This design was run with a modified .lib file in place of the original IHP SG13G2 PDK's. Gate delays, capacitances and power were changed (see the excerpt below), so these are not the results of the original IHP SG13G2. The PDK's .lef, .gds and wire RC files are unchanged.

### src/rtl/srl_pkg.sv
// Shared helpers for the SRL-based FIFO slice.
package srl_pkg;

    // Ceiling log2 with a floor of 1, so that vectors are never zero-width.
    function automatic int clog2(input int n);
        int r;
        int v;
        r = 0;
        v = n - 1;
        while (v > 0) begin
            r = r + 1;
            v = v >> 1;
        end
        return (r == 0) ? 1 : r;
    endfunction

endpackage

### src/rtl/srl_fifo_srl_bank.sv
// WIDTH x DEPTH addressable shift register: shifts in at entry 0, reads at A.
module srl_bank
    import srl_pkg::*;
#(
    parameter int WIDTH = 8,
    parameter int DEPTH = 16
) (
    input  logic                      CLK,
    input  logic                      CE,
    input  logic [clog2(DEPTH)-1:0]   A,
    input  logic [WIDTH-1:0]          D,
    output logic [WIDTH-1:0]          Q
);

    // No reset so the array maps onto SRL primitives; zero at power-up.
    logic [WIDTH-1:0] mem [DEPTH] = '{default: '0};

    // Shift the whole chain by one entry on each enabled edge.
    always_ff @(posedge CLK) begin
        if (CE) begin
            mem[0] <= D;
            for (int unsigned i = 1; i < DEPTH; i++) begin
                mem[i] <= mem[i-1];
            end
        end
    end

    assign Q = mem[A];

endmodule

### src/rtl/srl_fifo.sv
// First-word-fall-through FIFO on an addressable shift register,
// with an optional registered output stage (OREG=1 adds one skid entry).
module srl_fifo
    import srl_pkg::*;
#(
    parameter int WIDTH    = 8,
    parameter int DEPTH    = 16,
    parameter int AF_LEVEL = DEPTH - 2,
    parameter int OREG     = 0
) (
    input  logic                      CLK,
    input  logic                      RST_N,
    input  logic                      S_VALID,
    output logic                      S_READY,
    input  logic [WIDTH-1:0]          S_DATA,
    output logic                      M_VALID,
    input  logic                      M_READY,
    output logic [WIDTH-1:0]          M_DATA,
    output logic [clog2(DEPTH+2)-1:0] LEVEL,
    output logic                      ALMOST_FULL
);

    localparam int LVL_W = clog2(DEPTH + 2);
    localparam int CNT_W = clog2(DEPTH + 1);
    localparam int AW    = clog2(DEPTH);
    localparam bit USE_OREG = (OREG != 0);

    if (DEPTH < 2) begin : g_bad_depth
        $error("srl_fifo: DEPTH must be at least 2");
    end
    if (AF_LEVEL < 1 || AF_LEVEL > DEPTH) begin : g_bad_af
        $error("srl_fifo: AF_LEVEL must be within 1..DEPTH");
    end

    logic [CNT_W-1:0] count;
    logic [CNT_W-1:0] count_nxt;
    logic             oval;
    logic             oval_nxt;
    logic [WIDTH-1:0] odata = '0;
    logic [WIDTH-1:0] q;
    logic [AW-1:0]    rd_addr;
    logic [LVL_W-1:0] lvl_nxt;
    logic             af;
    logic             push;
    logic             pop;
    logic             load;
    logic             ce;

    assign S_READY     = (count != CNT_W'(DEPTH));
    assign M_VALID     = USE_OREG ? oval : (count != '0);
    assign M_DATA      = USE_OREG ? odata : q;
    assign LEVEL       = LVL_W'(count) + LVL_W'(oval);
    assign ALMOST_FULL = af;

    // Pushes presented during reset must not disturb storage.
    assign ce = push && RST_N;

    srl_bank #(
        .WIDTH (WIDTH),
        .DEPTH (DEPTH)
    ) u_bank (
        .CLK (CLK),
        .CE  (ce),
        .A   (rd_addr),
        .D   (S_DATA),
        .Q   (q)
    );

    // Handshakes, read address and next-state occupancy.
    always_comb begin
        push      = S_VALID && S_READY;
        pop       = 1'b0;
        load      = 1'b0;
        oval_nxt  = 1'b0;
        rd_addr   = (count == '0) ? '0 : AW'(count - CNT_W'(1));
        count_nxt = count;
        if (USE_OREG) begin
            // Head leaves storage when the output register is free or draining.
            load      = (count != '0) && (!oval || M_READY);
            pop       = oval && M_READY;
            oval_nxt  = load ? 1'b1 : (pop ? 1'b0 : oval);
            count_nxt = count + CNT_W'(push) - CNT_W'(load);
        end else begin
            pop       = (count != '0) && M_READY;
            count_nxt = count + CNT_W'(push) - CNT_W'(pop);
        end
        lvl_nxt = LVL_W'(count_nxt) + LVL_W'(oval_nxt);
    end

    // Occupancy, output-valid flag and registered almost-full.
    always_ff @(posedge CLK) begin
        if (!RST_N) begin
            count <= '0;
            oval  <= 1'b0;
            af    <= 1'b0;
        end else begin
            count <= count_nxt;
            oval  <= oval_nxt;
            af    <= (lvl_nxt >= LVL_W'(AF_LEVEL));
        end
    end

    // Output data register; no reset, only qualified by oval.
    always_ff @(posedge CLK) begin
        if (load) begin
            odata <= q;
        end
    end

    a_count_range: assert property (@(posedge CLK) disable iff (!RST_N)
        count <= CNT_W'(DEPTH));

endmodule

### config.mk
export PLATFORM = ihp-sg13g2
export DESIGN_NAME = srl_fifo
export DESIGN_NICKNAME = d
export VERILOG_FILES = /design/src/rtl/srl_pkg.sv /design/src/rtl/srl_fifo_srl_bank.sv /design/src/rtl/srl_fifo.sv
export SDC_FILE = /design/constraint.sdc
export NUM_CORES = 1
export LEC_CHECK = 0
export BUFFER_PORTS_ARGS = -buffer_cell sg13g2_buf_2
export CORE_MARGIN = 17
export CORE_UTILIZATION = 39
export DETAILED_ROUTE_END_ITERATION = 10
export LIB_FILES = /design/modified/sg13g2_stdcell_typ_1p20V_25C.lib
export PLACE_DENSITY = 0.66
export REMOVE_ABC_BUFFERS = 1
export SLEW_MARGIN = 20
export SYNTH_ARGS = -nofsm -noshare
export SYNTH_HDL_FRONTEND = slang
export SYNTH_SLANG_ARGS = --single-unit
### constraint.sdc
create_clock -name CLK -period 2.5 [get_ports CLK]
set_clock_uncertainty 0.15 [all_clocks]
set_input_delay 0.25 -clock CLK [delete_from_list [all_inputs] [get_ports CLK]]
set_output_delay 0.25 -clock CLK [all_outputs]
set_load 0.02 [all_outputs]
### ihp-sg13g2_excerpts/config.mk
# Some lines of ihp-sg13g2/config.mk
# The design's config.mk overrides what is set with ?=.
export DONT_USE_CELLS += \
sg13g2_lgcp_1 \
sg13g2_sighold \
sg13g2_slgcp_1 \
sg13g2_dfrbp_2
export IO_PLACER_V ?= Metal2
export IO_PLACER_H ?= Metal3
export CORE_MARGIN ?= 17.5
export PLACE_DENSITY ?= 0.65
export MIN_ROUTING_LAYER    ?= Metal2
export MAX_ROUTING_LAYER    ?= Metal5
### ihp-sg13g2_excerpts/tech.lef
# Some lines of ihp-sg13g2/lef/sg13g2_tech.lef
LAYER Metal1
  TYPE ROUTING ;
  DIRECTION HORIZONTAL ;
  PITCH 0.42 ;
  WIDTH 0.16 ;
END Metal1
LAYER Metal2
  TYPE ROUTING ;
  DIRECTION VERTICAL ;
  PITCH 0.48 ;
  WIDTH 0.20 ;
END Metal2
LAYER Metal3
  TYPE ROUTING ;
  DIRECTION HORIZONTAL ;
  PITCH 0.42 ;
  WIDTH 0.20 ;
END Metal3
LAYER Metal4
  TYPE ROUTING ;
  DIRECTION VERTICAL ;
  PITCH 0.48 ;
  WIDTH 0.20 ;
END Metal4
LAYER Metal5
  TYPE ROUTING ;
  DIRECTION HORIZONTAL ;
  PITCH 0.42 ;
  WIDTH 0.20 ;
END Metal5
# Some lines of ihp-sg13g2/lef/sg13g2_stdcell.lef
SITE CoreSite
  CLASS CORE ;
  SIZE 0.48 BY 3.78 ;
END CoreSite
### ihp-sg13g2_excerpts/setRC.tcl
# Some lines of ihp-sg13g2/setRC.tcl
# Resistance in kohm and capacitance in pF, per um of wire. Final timing uses extracted values instead.
set_layer_rc -layer Metal2 -resistance 2.53519E-03 -capacitance 1.69121E-04
set_layer_rc -layer Metal3 -resistance 1.54329E-03 -capacitance 1.82832E-04
set_layer_rc -layer Metal4 -resistance 6.31424E-04 -capacitance 1.66454E-04
set_layer_rc -layer Metal5 -resistance 6.84051E-04 -capacitance 8.57431E-05
set_wire_rc -signal -resistance 2.07259E-03 -capacitance 1.73072E-04
set_wire_rc -clock -resistance 2.48603E-03 -capacitance 1.44812E-04
### ihp-sg13g2_excerpts/modified/cells.lib
/* modified .lib (not the original values) */
/* Excerpt of the modified library that the flow read. It holds, for a selection of cell families,
   the type with the most total area after synthesis (run 1). It also covers part of the worst setup
   path after synthesis (run 1). Delay tables are given for some arcs of that path, cut to the rows
   and columns near its slews and loads. Of an arc's conditions, only those that set its delay on
   the path are kept. Further tables are examples, with their first few index points only. Other
   cells, attributes and tables are omitted. */
/* /design/modified/sg13g2_stdcell_typ_1p20V_25C.lib (modified) */
library (sg13g2_stdcell_typ_1p20V_25C) {
  delay_model : table_lookup;
  capacitive_load_unit (1,pf);
  leakage_power_unit : "1pW";
  time_unit : "1ns";
  voltage_unit : "1V";
  nom_voltage : 1.2;
  power_lut_template (POWER_7x7ds1) {
    variable_1 : input_transition_time;
    variable_2 : total_output_net_capacitance;
  }
  lu_table_template (TIMING_DELAY_7x7ds1) {
    variable_1 : input_net_transition;
    variable_2 : total_output_net_capacitance;
  }
  power_lut_template (passive_POWER_7x1ds1) {
    variable_1 : input_transition_time;
  }
  cell (sg13g2_a21oi_1) {
    area : 9.072;
    cell_leakage_power : 78.9891;
    pin (Y) {
      direction : "output";
      function : "!((A1*A2)+B1)";
    }
    pin (A1) {
      direction : "input";
      capacitance : 0.00295364;
    }
    pin (A2) {
      direction : "input";
      capacitance : 0.0029885;
    }
    pin (B1) {
      direction : "input";
      capacitance : 0.00282072;
    }
  }
  cell (sg13g2_a221oi_1) {
    area : 14.5152;
    pin (Y) {
      direction : "output";
      function : "!((A1*A2)+(B1*B2)+C1)";
      timing () {
        related_pin : "A2";
        timing_sense : negative_unate;
        timing_type : combinational;
        when : "(A1 * !B1 * !B2 * !C1)";
        cell_fall (TIMING_DELAY_7x7ds1) {
          index_1 ("0.0186, 0.0966, 0.174");
          index_2 ("0.001, 0.0234");
          values ( \
            "0.043058, 0.121146", \
            "0.0689469, 0.150276", \
            "0.0874177, 0.176339" \
          );
        }
      }
    }
    pin (A1) {
      direction : "input";
      capacitance : 0.00290722;
    }
    pin (A2) {
      direction : "input";
      capacitance : 0.00294242;
    }
    pin (B1) {
      direction : "input";
      capacitance : 0.00286604;
    }
    pin (B2) {
      direction : "input";
      capacitance : 0.00296018;
    }
    pin (C1) {
      direction : "input";
      capacitance : 0.00279878;
    }
  }
  cell (sg13g2_and2_1) {
    area : 9.072;
    cell_leakage_power : 88.0704;
    pin (X) {
      direction : "output";
      function : "(A*B)";
      timing () {
        related_pin : "A";
        timing_sense : positive_unate;
        timing_type : combinational;
        cell_rise (TIMING_DELAY_7x7ds1) {
          index_1 ("0.0186, 0.0966, 0.174");
          index_2 ("0.001, 0.0234");
          values ( \
            "0.0888387, 0.18101", \
            "0.131973, 0.225448", \
            "0.160279, 0.254861" \
          );
        }
      }
    }
    pin (A) {
      direction : "input";
      capacitance : 0.00269511;
    }
    pin (B) {
      direction : "input";
      capacitance : 0.00268829;
    }
  }
  cell (sg13g2_buf_16) {
    area : 45.36;
    cell_leakage_power : 1274.56;
    pin (X) {
      direction : "output";
      function : "A";
    }
    pin (A) {
      direction : "input";
      capacitance : 0.0247224;
    }
  }
  cell (sg13g2_buf_2) {
    area : 9.072;
    pin (X) {
      direction : "output";
      function : "A";
      timing () {
        related_pin : "A";
        timing_sense : positive_unate;
        timing_type : combinational;
        cell_rise (TIMING_DELAY_7x7ds1) {
          index_1 ("0.0186, 0.0966");
          index_2 ("0.001, 0.0468, 0.078");
          values ( \
            "0.079617, 0.179207, 0.241353", \
            "0.132782, 0.233907, 0.295985" \
          );
        }
      }
    }
    pin (A) {
      direction : "input";
      capacitance : 0.00379793;
    }
  }
  cell (sg13g2_dfrbpq_1) {
    area : 48.9888;
    cell_leakage_power : 597.304;
    pin (Q) {
      direction : "output";
      function : "IQ";
      timing () {
        related_pin : "CLK";
        timing_sense : non_unate;
        timing_type : rising_edge;
        cell_fall (TIMING_DELAY_7x7ds1) {
          index_1 ("0.0186, 0.0966");
          index_2 ("0.001, 0.0234, 0.039");
          values ( \
            "0.143485, 0.19448, 0.22667", \
            "0.178461, 0.229573, 0.261891" \
          );
        }
      }
    }
    pin (CLK) {
      direction : "input";
      capacitance : 0.00357289;
      internal_power () {
        rise_power (passive_POWER_7x1ds1) {
          index_1 ("0.0186, 0.0966, 0.174");
          values ( \
            "0.00806416, 0.00778216, 0.00780144" \
          );
        }
      }
    }
    pin (D) {
      direction : "input";
      capacitance : 0.00183131;
    }
    pin (RESET_B) {
      direction : "input";
      capacitance : 0.00656179;
    }
    ff (IQ,IQN) {
      clear : "RESET_B'";
      clocked_on : "CLK";
      next_state : "D";
    }
  }
  cell (sg13g2_inv_1) {
    area : 5.4432;
    cell_leakage_power : 36.5419;
    pin (Y) {
      direction : "output";
      function : "!(A)";
      timing () {
        related_pin : "A";
        timing_sense : negative_unate;
        timing_type : combinational;
        cell_rise (TIMING_DELAY_7x7ds1) {
          index_1 ("0.0186, 0.0966, 0.174");
          index_2 ("0.001, 0.0234, 0.039");
          values ( \
            "0.0168631, 0.0696155, 0.105072", \
            "0.0326634, 0.104451, 0.14132", \
            "0.0405566, 0.132045, 0.173214" \
          );
        }
      }
    }
    pin (A) {
      direction : "input";
      capacitance : 0.00283878;
    }
  }
  cell (sg13g2_mux2_1) {
    area : 18.144;
    cell_leakage_power : 162.584;
    pin (X) {
      direction : "output";
      function : "(!S*A0)+(S*A1)";
      timing () {
        related_pin : "S";
        timing_sense : positive_unate;
        timing_type : combinational;
        when : "(!A0 * A1)";
        cell_rise (TIMING_DELAY_7x7ds1) {
          index_1 ("0.0186, 0.0966, 0.174");
          index_2 ("0.001, 0.0234");
          values ( \
            "0.0881514, 0.163666", \
            "0.123621, 0.19978", \
            "0.149019, 0.226383" \
          );
        }
      }
      internal_power () {
        related_pin : "S";
        rise_power (POWER_7x7ds1) {
          index_1 ("0.0186, 0.0966, 0.174");
          index_2 ("0.001, 0.0234");
          values ( \
            "0.00644451, 0.00671473", \
            "0.00637966, 0.00663618", \
            "0.0063575, 0.00656376" \
          );
        }
      }
    }
    pin (A0) {
      direction : "input";
      capacitance : 0.00339227;
    }
    pin (A1) {
      direction : "input";
      capacitance : 0.00351922;
    }
    pin (S) {
      direction : "input";
      capacitance : 0.00616138;
    }
  }
  cell (sg13g2_nand2_1) {
    area : 7.2576;
    cell_leakage_power : 50.3723;
    pin (Y) {
      direction : "output";
      function : "!(A*B)";
      timing () {
        related_pin : "A";
        timing_sense : negative_unate;
        timing_type : combinational;
        cell_rise (TIMING_DELAY_7x7ds1) {
          index_1 ("0.0186, 0.0966");
          index_2 ("0.001, 0.0234");
          values ( \
            "0.0209006, 0.0799115", \
            "0.0402092, 0.119152" \
          );
        }
      }
    }
    pin (A) {
      direction : "input";
      capacitance : 0.0034054;
    }
    pin (B) {
      direction : "input";
      capacitance : 0.00351418;
    }
  }
  cell (sg13g2_nor2_1) {
    area : 7.2576;
    cell_leakage_power : 75.4604;
    pin (Y) {
      direction : "output";
      function : "!(A+B)";
    }
    pin (A) {
      direction : "input";
      capacitance : 0.00419614;
    }
    pin (B) {
      direction : "input";
      capacitance : 0.0040283;
    }
  }
  cell (sg13g2_nor4_1) {
    area : 10.8864;
    pin (Y) {
      direction : "output";
      function : "!(A+B+C+D)";
      timing () {
        related_pin : "A";
        timing_sense : negative_unate;
        timing_type : combinational;
        cell_rise (TIMING_DELAY_7x7ds1) {
          index_1 ("0.0186, 0.0966");
          index_2 ("0.001, 0.0234");
          values ( \
            "0.156425, 0.516513", \
            "0.190567, 0.551709" \
          );
        }
      }
    }
    pin (A) {
      direction : "input";
      capacitance : 0.00412171;
    }
    pin (B) {
      direction : "input";
      capacitance : 0.00414414;
    }
    pin (C) {
      direction : "input";
      capacitance : 0.00410182;
    }
    pin (D) {
      direction : "input";
      capacitance : 0.00390897;
    }
  }
  cell (sg13g2_o21ai_1) {
    area : 9.072;
    cell_leakage_power : 94.98;
    pin (Y) {
      direction : "output";
      function : "!((A1+A2)*B1)";
      timing () {
        related_pin : "A2";
        timing_sense : negative_unate;
        timing_type : combinational;
        cell_rise (TIMING_DELAY_7x7ds1) {
          index_1 ("0.0186, 0.0966");
          index_2 ("0.001, 0.0234");
          values ( \
            "0.0584838, 0.216364", \
            "0.0878974, 0.251992" \
          );
        }
      }
      internal_power () {
        related_pin : "B1";
        rise_power (POWER_7x7ds1) {
          index_1 ("0.0186, 0.0966, 0.174");
          index_2 ("0.001, 0.0234");
          values ( \
            "0.00205411, 0.00267701", \
            "0.00186809, 0.00239073", \
            "0.00204793, 0.00221528" \
          );
        }
      }
    }
    pin (A1) {
      direction : "input";
      capacitance : 0.00350641;
    }
    pin (A2) {
      direction : "input";
      capacitance : 0.00347422;
    }
    pin (B1) {
      direction : "input";
      capacitance : 0.00333802;
    }
  }
  cell (sg13g2_or3_1) {
    area : 12.7008;
    cell_leakage_power : 126.8;
    pin (X) {
      direction : "output";
      function : "(A+B+C)";
      timing () {
        related_pin : "C";
        timing_sense : positive_unate;
        timing_type : combinational;
        cell_fall (TIMING_DELAY_7x7ds1) {
          index_1 ("0.0186, 0.0966");
          index_2 ("0.001, 0.0234, 0.039");
          values ( \
            "0.102502, 0.170498, 0.205449", \
            "0.128588, 0.197175, 0.231851" \
          );
        }
      }
    }
    pin (A) {
      direction : "input";
      capacitance : 0.00345033;
    }
    pin (B) {
      direction : "input";
      capacitance : 0.00336175;
    }
    pin (C) {
      direction : "input";
      capacitance : 0.0031961;
    }
  }
  cell (sg13g2_tiehi) {
    area : 7.2576;
    cell_leakage_power : 37.1623;
    pin (L_HI) {
      direction : "output";
      function : "1";
    }
  }
  cell (sg13g2_xnor2_1) {
    area : 14.5152;
    cell_leakage_power : 155.814;
    pin (Y) {
      direction : "output";
      function : "!(A^B)";
      timing () {
        related_pin : "A";
        timing_sense : non_unate;
        timing_type : combinational;
        cell_rise (TIMING_DELAY_7x7ds1) {
          index_1 ("0.0186, 0.0966, 0.174");
          index_2 ("0.001, 0.0234, 0.039");
          values ( \
            "0.0625555, 0.214377, 0.317799", \
            "0.0942285, 0.25137, 0.355211", \
            "0.113904, 0.283322, 0.388059" \
          );
        }
      }
    }
    pin (A) {
      direction : "input";
      capacitance : 0.00640884;
    }
    pin (B) {
      direction : "input";
      capacitance : 0.00580067;
    }
  }
}
Results with the modified .lib:
---- Use of the excerpt's cells after synthesis (run 1) ----
cells by type
  library cell      number  area (um2)
  dfrbpq_1          134     6564.5
  mux2_1            138     2503.9
  o21ai_1           78      707.6
  a21oi_1           48      435.5
  buf_16            9       408.2
  nand2_1           38      275.8
  nor2_1            26      188.7
  buf_2             20      181.4
  inv_1             31      168.7
  or3_1             7       88.9
  a221oi_1          6       87.1
  xnor2_1           5       72.6
  and2_1            6       54.4
  nor4_1            5       54.4
  tiehi             1       7.3
  other types (19)  143     1570.7
  total             695     13369.7

---- Slew, load and delay along the worst setup path after synthesis (run 1) ----
Ideal clock, no wire load.
start of the path
  kind .................................... register -> output
  clock arrival at the launching flip-flop .. 0.0000 ns
arcs
  library cell  timing arc  transitions   input transition (ns)  fanout  output load (pF)  arc delay (ns)
  dfrbpq_1      CLK to Q    rise to fall  0.0000                 2       0.0322            0.2043
  buf_8         A to X      fall to fall  0.0976                 7       0.0326            0.1588
  or3_1         C to X      fall to fall  0.0429                 1       0.0037            0.1190
  buf_2         A to X      fall to fall  0.0339                 6       0.0196            0.1324
  o21ai_1       A2 to Y     fall to rise  0.0611                 1       0.0039            0.0951
  buf_2         A to X      rise to rise  0.0804                 4       0.0190            0.1614
  buf_4         A to X      rise to rise  0.0737                 10      0.0509            0.2009
  mux2_1        S to X      rise to rise  0.0963                 1       0.0030            0.1302
  a221oi_1      A2 to Y     rise to fall  0.0360                 1       0.0042            0.0600
  nor4_1        A to Y      fall to rise  0.0665                 1       0.0200            0.4834
end of the path
  arrival ................................. 1.7455 ns
  required time ........................... 2.1000 ns
  slack ................................... 0.3545 ns

Results with the modified .lib:
==> results of run 1 <==
registers in the layout, summed over array words and instances (netlist names):
name	count
ALMOST_FULL	1
count	5
u_bank.mem	128
tightest hold or removal path, stage by stage (launching register included):
cell	delay (ns)
dfrbpq_1	0.18
nand2_1	0.04
o21ai_1	0.04
power by group:
group          switching (mW)  internal [mW]
Combinational            1.84           1.30
Clock                    1.00           1.28
Sequential              0.517           2.93
Total                    3.36           5.51
timing repair:
item | in CTS | in global routing
pin swaps | 20 | 11
hold buffers | 12 | 0
setup buffers | 21 | 10
endpoints found under the setup margin | 9 | 9
gates resized for setup | 43 | 26
gates cloned | 0 | 0
hold endpoints to repair | 14 | 0
final cells by class:
class / count / area share, %
Multi-Input combinational cell: 474 / 34.4
Sequential cell: 134 / 39.0
Timing Repair Buffer: 164 / 10.6
Tie cell: 134 / 5.76
Clock buffer: 55 / 9.24
Inverter: 31 / 1.01
cells by family (layout without fill, tap and decap cells):
family / count (synthesis) / count (layout)
muxes: 139 / 139
AOI/OAI and AO/OA: 149 / 149
DFF: 134 / 134
xor gates and xnor gates: 5 / 5
other: 1 / 134
buffers and inverters: 86 / 250
and+or+nand+nor: 181 / 181
cells in the final DEF (no fill, tap or decap), types with 38 or more instances in the layout:
cell type and count:
buf_8 54, buf_2 57, tiehi 134, o21ai_1 78, dfrbpq_1 130, a21oi_1 47, nand2_1 38, mux2_1 138
buf_1 72
metrics by stage:
| stage | instances | worst slack [ns] | instance area [um^2] | total power [mW] |
|---|---|---|---|---|
| after floorplan | 773 | -5.05 | 13400 | 5.28 |
| after global placement | 894 | 0.105 | 14500 | 6.16 |
| after detailed placement | 895 | 0.0434 | 14500 | 6.19 |
| after CTS | 982 | -0.348 | 16600 | 8.78 |
| after global routing | 992 | -0.338 | 16900 | 9.42 |
| final | 992 | -0.201 | 16900 | 8.87 |
layer usage:
| metal | wire [um] | vias up |
|---|---|---|
| Metal4 | 837 | 4 |
| Metal2 | 12000 | 2560 |
| Metal1 | - | 3053 |
| Metal3 | 11200 | 133 |
| Metal5 | 12 | - |
how the worst max path moves through the flow:
stage	startpoint	end	slack [ns]	cells after the start
2_1_floorplan	count[2]$_SDFF_PN0_	u_bank.mem[0][0]$_DFFE_PP_	-5.05	4
3_3_place_gp	count[2]$_SDFF_PN0_	M_DATA[3]	0.11	8
3_5_place_dp	count[1]$_SDFF_PN0_	M_DATA[3]	0.04	11
4_1_cts	count[2]$_SDFF_PN0_	M_DATA[5]	-0.35	8
5_1_grt	count[0]$_SDFF_PN0_	M_DATA[4]	-0.34	9
6_report	count[2]$_SDFF_PN0_	M_DATA[2]	-0.20	9
==> flow_summary.yaml, run 1 <==
run_status:
  status: "finished with violations"
  violations: "max-fanout violations, negative setup slack"
die:
  dieWidth_um: 219
  rows: 48
  fp.dieH_um: 219
  initial_core_util_pct: 39.9
  ioPinCount: 28
  core_um2: 33500
  tap_cells: 0
  die-area_um2: 48000
global_routing:
  grt.busiest_layer: "Metal2"
  gr-usage-metal3_pct: 11.6
  grt_pass1_vias: 5942
  grt_antenna_before_repair: 0
  grt_use_metal2_pct: 15.7
  grt_overflow_total: 0
  grt_max_degree: 17
  grt_first_pass_wirelength_um: 37700
  gr-usage-all-layers_pct: 6.74
  grt_util_metal4_pct: 0
critical_path:
  cp.arrival_ns: 2.30
  rrSetupSlack_ns: 0.17
  critPathMaxStageDelay_ns: 0.28
  crit_chain: "buf_8, nor4_2, nor2_2, buf_2, buf_1, nand3_1, a22oi_1, nor4_2, buf_2"
  end_kind: "primary output"
  worstReg2RegEnd: "u_bank.mem[12][4]$_DFFE_PP_"
  cp-start-kind: "register"
  crit_buf_inv: 4
  r2r_cells: 9
  cp.required_ns: 2.10
  worstSetupPathType: "reg -> out"
  worstPathMaxFanout: 6
  slowest_stage: "nor4_2"
  worstReg2RegStart: "count[1]$_SDFF_PN0_"
  crit_family: "buffers and inverters"
place:
  port_buffers: 27
  place_congestion: 0.452
  dp_hpwl_um: 17300
routing:
  drt_pass1_iterations: 5
  ant_nets: 0
  via_per_inst: 5.80
  num_vias: 5750
  wl_per_cell_um: 24.2
  drt-total-wl_um: 24000
  drt_iter0_drc: 296
  drc: 0
clocking:
  root_buffer: "buf_8"
  clk_pin_slew_worst_paths_ns: 0.04
  cts_tree: "built"
  cts_inserted_buffers: 49
  htreeDepth: 5
  clk_latency_ns: 0.67
  cts.path.max_buffers: 3
  cts_sinks: 134
layout:
  register_area_um2: 6570
  multi_input_area_um2: 5800
  drive_gt1_share_pct: 16.5
  fillCellCount: 1864
  area_growth_syn_to_layout_pct: 26.2
  fin_util_pct: 50.3
  antenna_cells: 0
  fin_nets: 1000
synth:
  synthMuxAreaShare_pct: 19.0
  synth.distinct_cells: 34
  synth_compound_area_share_pct: 10.6
  synth_top_area_cell: "dfrbpq_1"
  yosysMostFrequentCell: "mux2_1"
  synth_comb_area_leader: "multiplexers"
  synthCells: 695
  synthSimpleGateAreaFrac_pct: 12.5
  synth_xor_area_share_pct: 0.543
  syn_area_um2: 13400
  synthTopCellsByCount: "mux2_1 (138), dfrbpq_1 (134), o21ai_1 (78), a21oi_1 (48), nand2_1 (38)"
  ys.flop_type: "dfrbpq_1"
  synth_area_leaders: "dfrbpq_1 (49%), mux2_1 (19%), o21ai_1 (5.3%)"
  yosysWarnings: 1
  synth_top_area_share_pct: 49.1
  synth-seq-cells: 134
  synth.avg_cell_area_um2: 19.2
  yosysSeqAreaShare_pct: 49.1
hold_path:
  min_to: "u_bank.mem[11][3]$_DFFE_PP_"
  hp-start: "u_bank.mem[10][3]$_DFFE_PP_"
  hold_depth: 2
  hold_class: "reg -> reg"
timing:
  finalCritPeriodShare_pct: 108
  period_needed_ns: 2.70
  relSlewSlack_pct: 84.7
  hold_slack_ns: 0.138
  worst_slew_pin_slew_ns: 0.385
  setup_ws_ns: -0.201
  fmax_mhz: 370
  hold_viol_final: 0
  tns_ns: -1.44
  drv_fanout: 1
  rsz0062_at_grt: "yes"
  drv_slew: 0
  setup-violations-final: 9
power:
  powerDensity_nw_per_um2: 526
  leakagePower_nw: 810
  peakVddDrop_mv: 11.5
flow_run:
  cap_violations: 0
Power figures use the tool's default switching activity.
==> inputs of run 2 (changes only) <==
--- a/config.mk
+++ b/config.mk
@@ -6,11 +6,12 @@
 export NUM_CORES = 1
 export LEC_CHECK = 0
 export BUFFER_PORTS_ARGS = -buffer_cell sg13g2_buf_2
+export CORE_ASPECT_RATIO = 1.75
 export CORE_MARGIN = 17
-export CORE_UTILIZATION = 39
+export CORE_UTILIZATION = 55
 export DETAILED_ROUTE_END_ITERATION = 10
 export LIB_FILES = /design/modified/sg13g2_stdcell_typ_1p20V_25C.lib
-export PLACE_DENSITY = 0.66
+export PLACE_DENSITY = 0.85
 export REMOVE_ABC_BUFFERS = 1
 export SLEW_MARGIN = 20
 export SYNTH_ARGS = -nofsm -noshare
Results with the modified .lib:
==> run 2 against run 1 <==
The flow still finishes with violations (max-fanout violations, negative setup slack); design area rose by 0.51%; setup slack lost 0.29 ns; power is 3.1% higher; die area decreased by 24%; non-clock buffer count decreased by 1; critical path depth is 1 higher; cell count is 0.10% lower; sequential cell count is the same; sequential power about the same; via count grew 14%; largest power group unchanged; highest routed layer unchanged.
==> flow_summary.yaml, run 2 (synthesis gave the netlist of run 1 again) <==
global_routing:
  grt_overflow_total: 0
  grt_antenna_before_repair: 0
  grt_pass1_vias: 6068
  grt_max_degree: 17
  gr-usage-all-layers_pct: 10.1
  grt_first_pass_wirelength_um: 42200
power:
  powerDensity_nw_per_um2: 540
  peakVddDrop_mv: 6.52
  leakagePower_nw: 446
timing:
  relSlewSlack_pct: 83.9
  finalCritPeriodShare_pct: 120
  fmax_mhz: 334
  drv_fanout: 1
  drv_slew: 0
  setup_ws_ns: -0.490
  hold_viol_final: 0
  setup-violations-final: 8
  worst_slew_pin_slew_ns: 0.403
  period_needed_ns: 2.99
  rsz0062_at_grt: "yes"
critical_path:
  worstSetupPathType: "reg -> out"
  crit_start: "count[1]$_SDFF_PN0_"
  r2r_cells: 9
  worstReg2RegEnd: "ALMOST_FULL$_SDFF_PN0_"
  worstReg2RegStart: "count[0]$_SDFF_PN0_"
  cp.arrival_ns: 2.59
  cp.required_ns: 2.10
  end_kind: "primary output"
  cp-start-kind: "register"
  worstPathMaxFanout: 8
  endpoint: "M_DATA[4]"
  rrSetupSlack_ns: 0.10
routing:
  via_per_inst: 6.63
  drt-total-wl_um: 28600
  drc: 0
  drt_pass1_iterations: 5
  drt_iter0_drc: 581
  ant_nets: 0
  wl_per_cell_um: 28.8
  num_vias: 6566
layout:
  register_area_um2: 6570
  antenna_cells: 0
  fin_cells: 991
  largest_reg_flops: 128
  fillCellCount: 924
  mostFrequentLayoutCells: "mux2_1 (138), tiehi (134), dfrbpq_1 (130), o21ai_1 (78), buf_2 (61)"
  drive_gt1_share_pct: 17.1
  regMostFlops: "u_bank.mem"
  fin_nets: 999
  final_common_cell: "mux2_1"
  area_growth_syn_to_layout_pct: 26.8
  multi_input_area_um2: 5780
die:
  tap_cells: 0
  fp.dieH_um: 240
  core_um2: 23900
  ioPinCount: 28
  die-area_um2: 36500
  dieWidth_um: 152
  initial_core_util_pct: 55.9
  rows: 54
place:
  dp_hpwl_um: 17900
  port_buffers: 27
  post-place-ws_ns: -0.0566
  place_congestion: 0.457
  dp.cells: 891
clocking:
  cts.path.max_buffers: 3
  cts_tree: "built"
  root_buffer: "buf_8"
  clk_pin_slew_worst_paths_ns: 0.04
  clk_latency_ns: 0.66
  cts_inserted_buffers: 49
  cts_sinks: 134
  htreeDepth: 5
run_status:
  violations: "max-fanout violations, negative setup slack"
  status: "finished with violations"
flow_run:
  cap_violations: 0
hold_path:
  hold_class: "reg -> reg"
  hold_depth: 2
==> run 2: changes by cell type in the layout (fill, tap and decap cells not counted), moves of 2 or more <==
cell / change
buf_1: -12
buf_4: +5
buf_2: +4
buf_16: +2
nor2b_1: +2
nor2b_2: -2
==> run 2: layer usage <==
layer	wire length, um	part of all wire [%]	vias to the layer above	GRT usage (%)
Metal1	-	-	3051	-
Metal2	14500	51	2956	28.5
Metal3	9890	35	544	12.2
Metal4	4120	14	15	2.20
Metal5	61	0.21	-	0
==> run 2: layout make-up <==
class / instances / share of cell area, %
flip-flops and latches: 134 / 38.8
multi-input cells: 474 / 34.1
repair buffers: 163 / 11.2
clock buffers: 55 / 9.19
tie cells: 134 / 5.74
inverters: 31 / 0.995
==> run 2: what timing repair did <==
action,4_1_cts,5_1_grt
hold buffers,12,0
endpoints found under the setup margin,17,18
gates resized for setup,50,22
hold endpoints to repair,14,0
setup buffers,20,15
pin swaps,16,10
==> run 2: metrics by stage <==
step / hold WS [ns] / utilization (%) / TNS, ns / total power [mW] / area, um^2
5_1_grt: 0.145 / 70.9 / -4.24 / 9.60 / 17000
2_1_floorplan: 0.112 / - / -647.75 / 5.28 / 13400
3_5_place_dp: 0.131 / 60.8 / -0.359 / 6.20 / 14500
6_report: 0.145 / 70.9 / -2.99 / 9.15 / 17000
3_3_place_gp: 0.126 / 60.8 / 0 / 6.11 / 14500
4_1_cts: 0.128 / 69.9 / -2.07 / 8.79 / 16700
==> run 2: worst max-delay path, cell delays in order (launching register included) <==
cell and delay [ns]:
dfrbpq_2 0.21, buf_2 0.14, or3_1 0.17, o21ai_1 0.15
buf_2 0.20, buf_8 0.17, mux2_1 0.22, o21ai_1 0.17
nand3_1 0.15, or4_1 0.21, buf_8 0.14
==> run 2: worst min path at each step <==
stage,start,end,slack (ns)
finish,u_bank.mem[10][5]$_DFFE_PP_,u_bank.mem[11][5]$_DFFE_PP_,0.15
global route,S_DATA[2],u_bank.mem[0][2]$_DFFE_PP_,0.14
CTS,u_bank.mem[10][6]$_DFFE_PP_,u_bank.mem[11][6]$_DFFE_PP_,0.13
detailed placement,u_bank.mem[2][1]$_DFFE_PP_,u_bank.mem[3][1]$_DFFE_PP_,0.13
global placement,u_bank.mem[10][5]$_DFFE_PP_,u_bank.mem[11][5]$_DFFE_PP_,0.13
floorplan,u_bank.mem[2][4]$_DFFE_PP_,u_bank.mem[3][4]$_DFFE_PP_,0.11
==> run 2: where the power goes <==
| part | total (mW) | switching [mW] | internal [mW] |
|---|---|---|---|
| Clock | 2.30 | 1.02 | 1.28 |
| Combinational | 3.37 | 2.05 | 1.32 |
| Sequential | 3.48 | 0.549 | 2.93 |
| Total | 9.15 | 3.61 | 5.54 |
==> inputs of run 3 (changes only) <==
--- a/config.mk
+++ b/config.mk
@@ -6,7 +6,6 @@
 export NUM_CORES = 1
 export LEC_CHECK = 0
 export BUFFER_PORTS_ARGS = -buffer_cell sg13g2_buf_2
-export CORE_ASPECT_RATIO = 1.75
 export CORE_MARGIN = 17
 export CORE_UTILIZATION = 55
 export DETAILED_ROUTE_END_ITERATION = 10
Results with the modified .lib:
==> run 3 against run 2 <==
The flow still finishes with violations (max-fanout violations, negative setup slack); first-iteration DRC count is 40% lower; maximum frequency rose by 7.8%; die area is 1.1% lower; critical path depth is 1 lower; cell count is 1.0% lower; routed wire length decreased by 13%; clock power is essentially flat; global-route usage down 0.72 points; critical path type unchanged; largest cell class unchanged.
==> flow_summary.yaml, run 3 (synthesis gave the netlist of run 1 again) <==
power:
  power_frac_seq_pct: 39.0
  p_comb_share_pct: 35.2
  leakagePower_nw: 428
  power_mw: 8.90
  powerDensity_nw_per_um2: 530
  swShare_pct: 38.3
  p_int_mw: 5.49
  netSwitchingPower_mw: 3.41
  clkPwrFrac_pct: 25.8
  peakVddDrop_mv: 9.47
clocking:
  cts_sinks: 134
  cts_tree: "built"
  clk_pin_slew_worst_paths_ns: 0.04
  root_buffer: "buf_8"
  cts_inserted_buffers: 49
  clk_latency_ns: 0.67
  htreeDepth: 5
  cts.path.max_buffers: 3
critical_path:
  slowest_stage: "nor4_2"
  worstPathMaxFanout: 7
  cp-start-kind: "register"
  end_kind: "primary output"
  cp.arrival_ns: 2.37
  worstSetupPathType: "reg -> out"
  critPathMaxStageDelay_ns: 0.34
  crit_chain: "buf_8, nor4_2, nor2_2, buf_4, and2_2, a221oi_1, nand4_1, o21ai_1, buf_2"
  cp.required_ns: 2.10
layout:
  final_common_cell: "mux2_1"
  fin_area_um2: 16800
  drive_gt1_share_pct: 16.5
  fin_nets: 989
  mostFrequentLayoutCells: "mux2_1 (138), tiehi (134), dfrbpq_1 (130), o21ai_1 (78), buf_1 (61)"
  fillCellCount: 951
  area_growth_syn_to_layout_pct: 25.6
  antenna_cells: 0
  regMostFlops: "u_bank.mem"
  largest_reg_flops: 128
global_routing:
  grt_first_pass_wirelength_um: 40000
  grt_pass1_vias: 6048
  gr-usage-all-layers_pct: 9.43
  grt_max_degree: 17
  grt_overflow_total: 0
  grt_antenna_before_repair: 0
place:
  port_buffers: 27
  place_congestion: 0.456
  dp_hpwl_um: 17000
  post_dp_cell_area_um2: 14500
timing:
  setup_ws_ns: -0.272
  drv_fanout: 1
  fmax_mhz: 361
  relSlewSlack_pct: 85.4
  drv_slew: 0
  finalCritPeriodShare_pct: 111
  setup-violations-final: 8
  hold_viol_final: 0
  rsz0062_at_grt: "yes"
  period_needed_ns: 2.77
  tns_ns: -2.01
  worst_slew_pin_slew_ns: 0.365
routing:
  via_per_inst: 6.08
  ant_nets: 0
  drt-total-wl_um: 24800
  num_vias: 5961
  drc: 0
  drt_pass1_iterations: 5
  wl_per_cell_um: 25.3
  drt_iter0_drc: 348
die:
  core_um2: 23500
  rows: 40
  dieWidth_um: 190
  ioPinCount: 28
  fp.dieH_um: 190
  initial_core_util_pct: 56.9
  die-area_um2: 36100
  tap_cells: 0
hold_path:
  hold_class: "reg -> reg"
run_status:
  status: "finished with violations"
  violations: "max-fanout violations, negative setup slack"
flow_run:
  cap_violations: 0
## run 3: final cells by class
class | instances | area (um^2) | area share (%)
repair buffers | 153 | 1730 | 10.3
inverters | 31 | 169 | 1.00
clock buffers | 55 | 1560 | 9.28
tie cells | 134 | 973 | 5.79
flip-flops and latches | 134 | 6570 | 39.1
multi-input cells | 474 | 5800 | 34.5
## run 3: metrics by stage
step / cells / worst slack (ns) / hold slack (ns) / utilization, %
final: 981 / -0.272 / 0.136 / 71.4
after detailed placement: 889 / -0.0703 / 0.127 / 61.5
after global routing: 981 / -0.447 / 0.0977 / 71.4
after global placement: 888 / 0.161 / 0.124 / 61.5
after CTS: 975 / -0.300 / 0.136 / 70.5
after floorplan: 773 / -5.05 / 0.112 / -
## run 3: path summary, 6_finish.rpt
kind                         startpoint                    endpoint  slack [ns]  depth (start not counted)
max                 count[1]$_SDFF_PN0_                   M_DATA[5]       -0.27                          9
min          u_bank.mem[2][5]$_DFFE_PP_  u_bank.mem[3][5]$_DFFE_PP_        0.14                          2
max reg2reg         count[0]$_SDFF_PN0_         count[1]$_SDFF_PN0_        0.15                          9
min reg2reg  u_bank.mem[2][5]$_DFFE_PP_  u_bank.mem[3][5]$_DFFE_PP_        0.14                          2
## run 3: layer usage
metal	up-vias	GRT usage, %	share of wire, %	wire length [um]
Metal1	3029	-	-	-
Metal4	7	0.407	4.9	1210
Metal3	225	14.2	42	10400
Metal2	2700	24.3	53	13200
Metal5	-	0	0.097	24
## run 3: power by group through the flow
stage,logic (mW),registers (mW),clock network (mW)
final,3.14,3.47,2.29
after global routing,3.41,3.56,2.43
after CTS,2.94,3.47,2.30
after detailed placement,2.67,3.48,0
after global placement,2.62,3.45,0
after floorplan,1.87,3.41,0
## run 3: critical path, delay by kind of cell, from the launching register on
family / cells / cell delay, ns
AND/OR/NAND/NOR: 4 / 0.77
buffers and inverters: 3 / 0.52
flip-flops: 1 / 0.22
AO/OA/AOI/OAI: 2 / 0.20
## run 3: timing repair
item                       4_1_cts  5_1_grt
setup buffers                   18        8
hold endpoints to repair        14        0
setup endpoints to repair       37       46
pin swaps                       17        8
gates resized for setup         40       31
hold buffers                    13        0
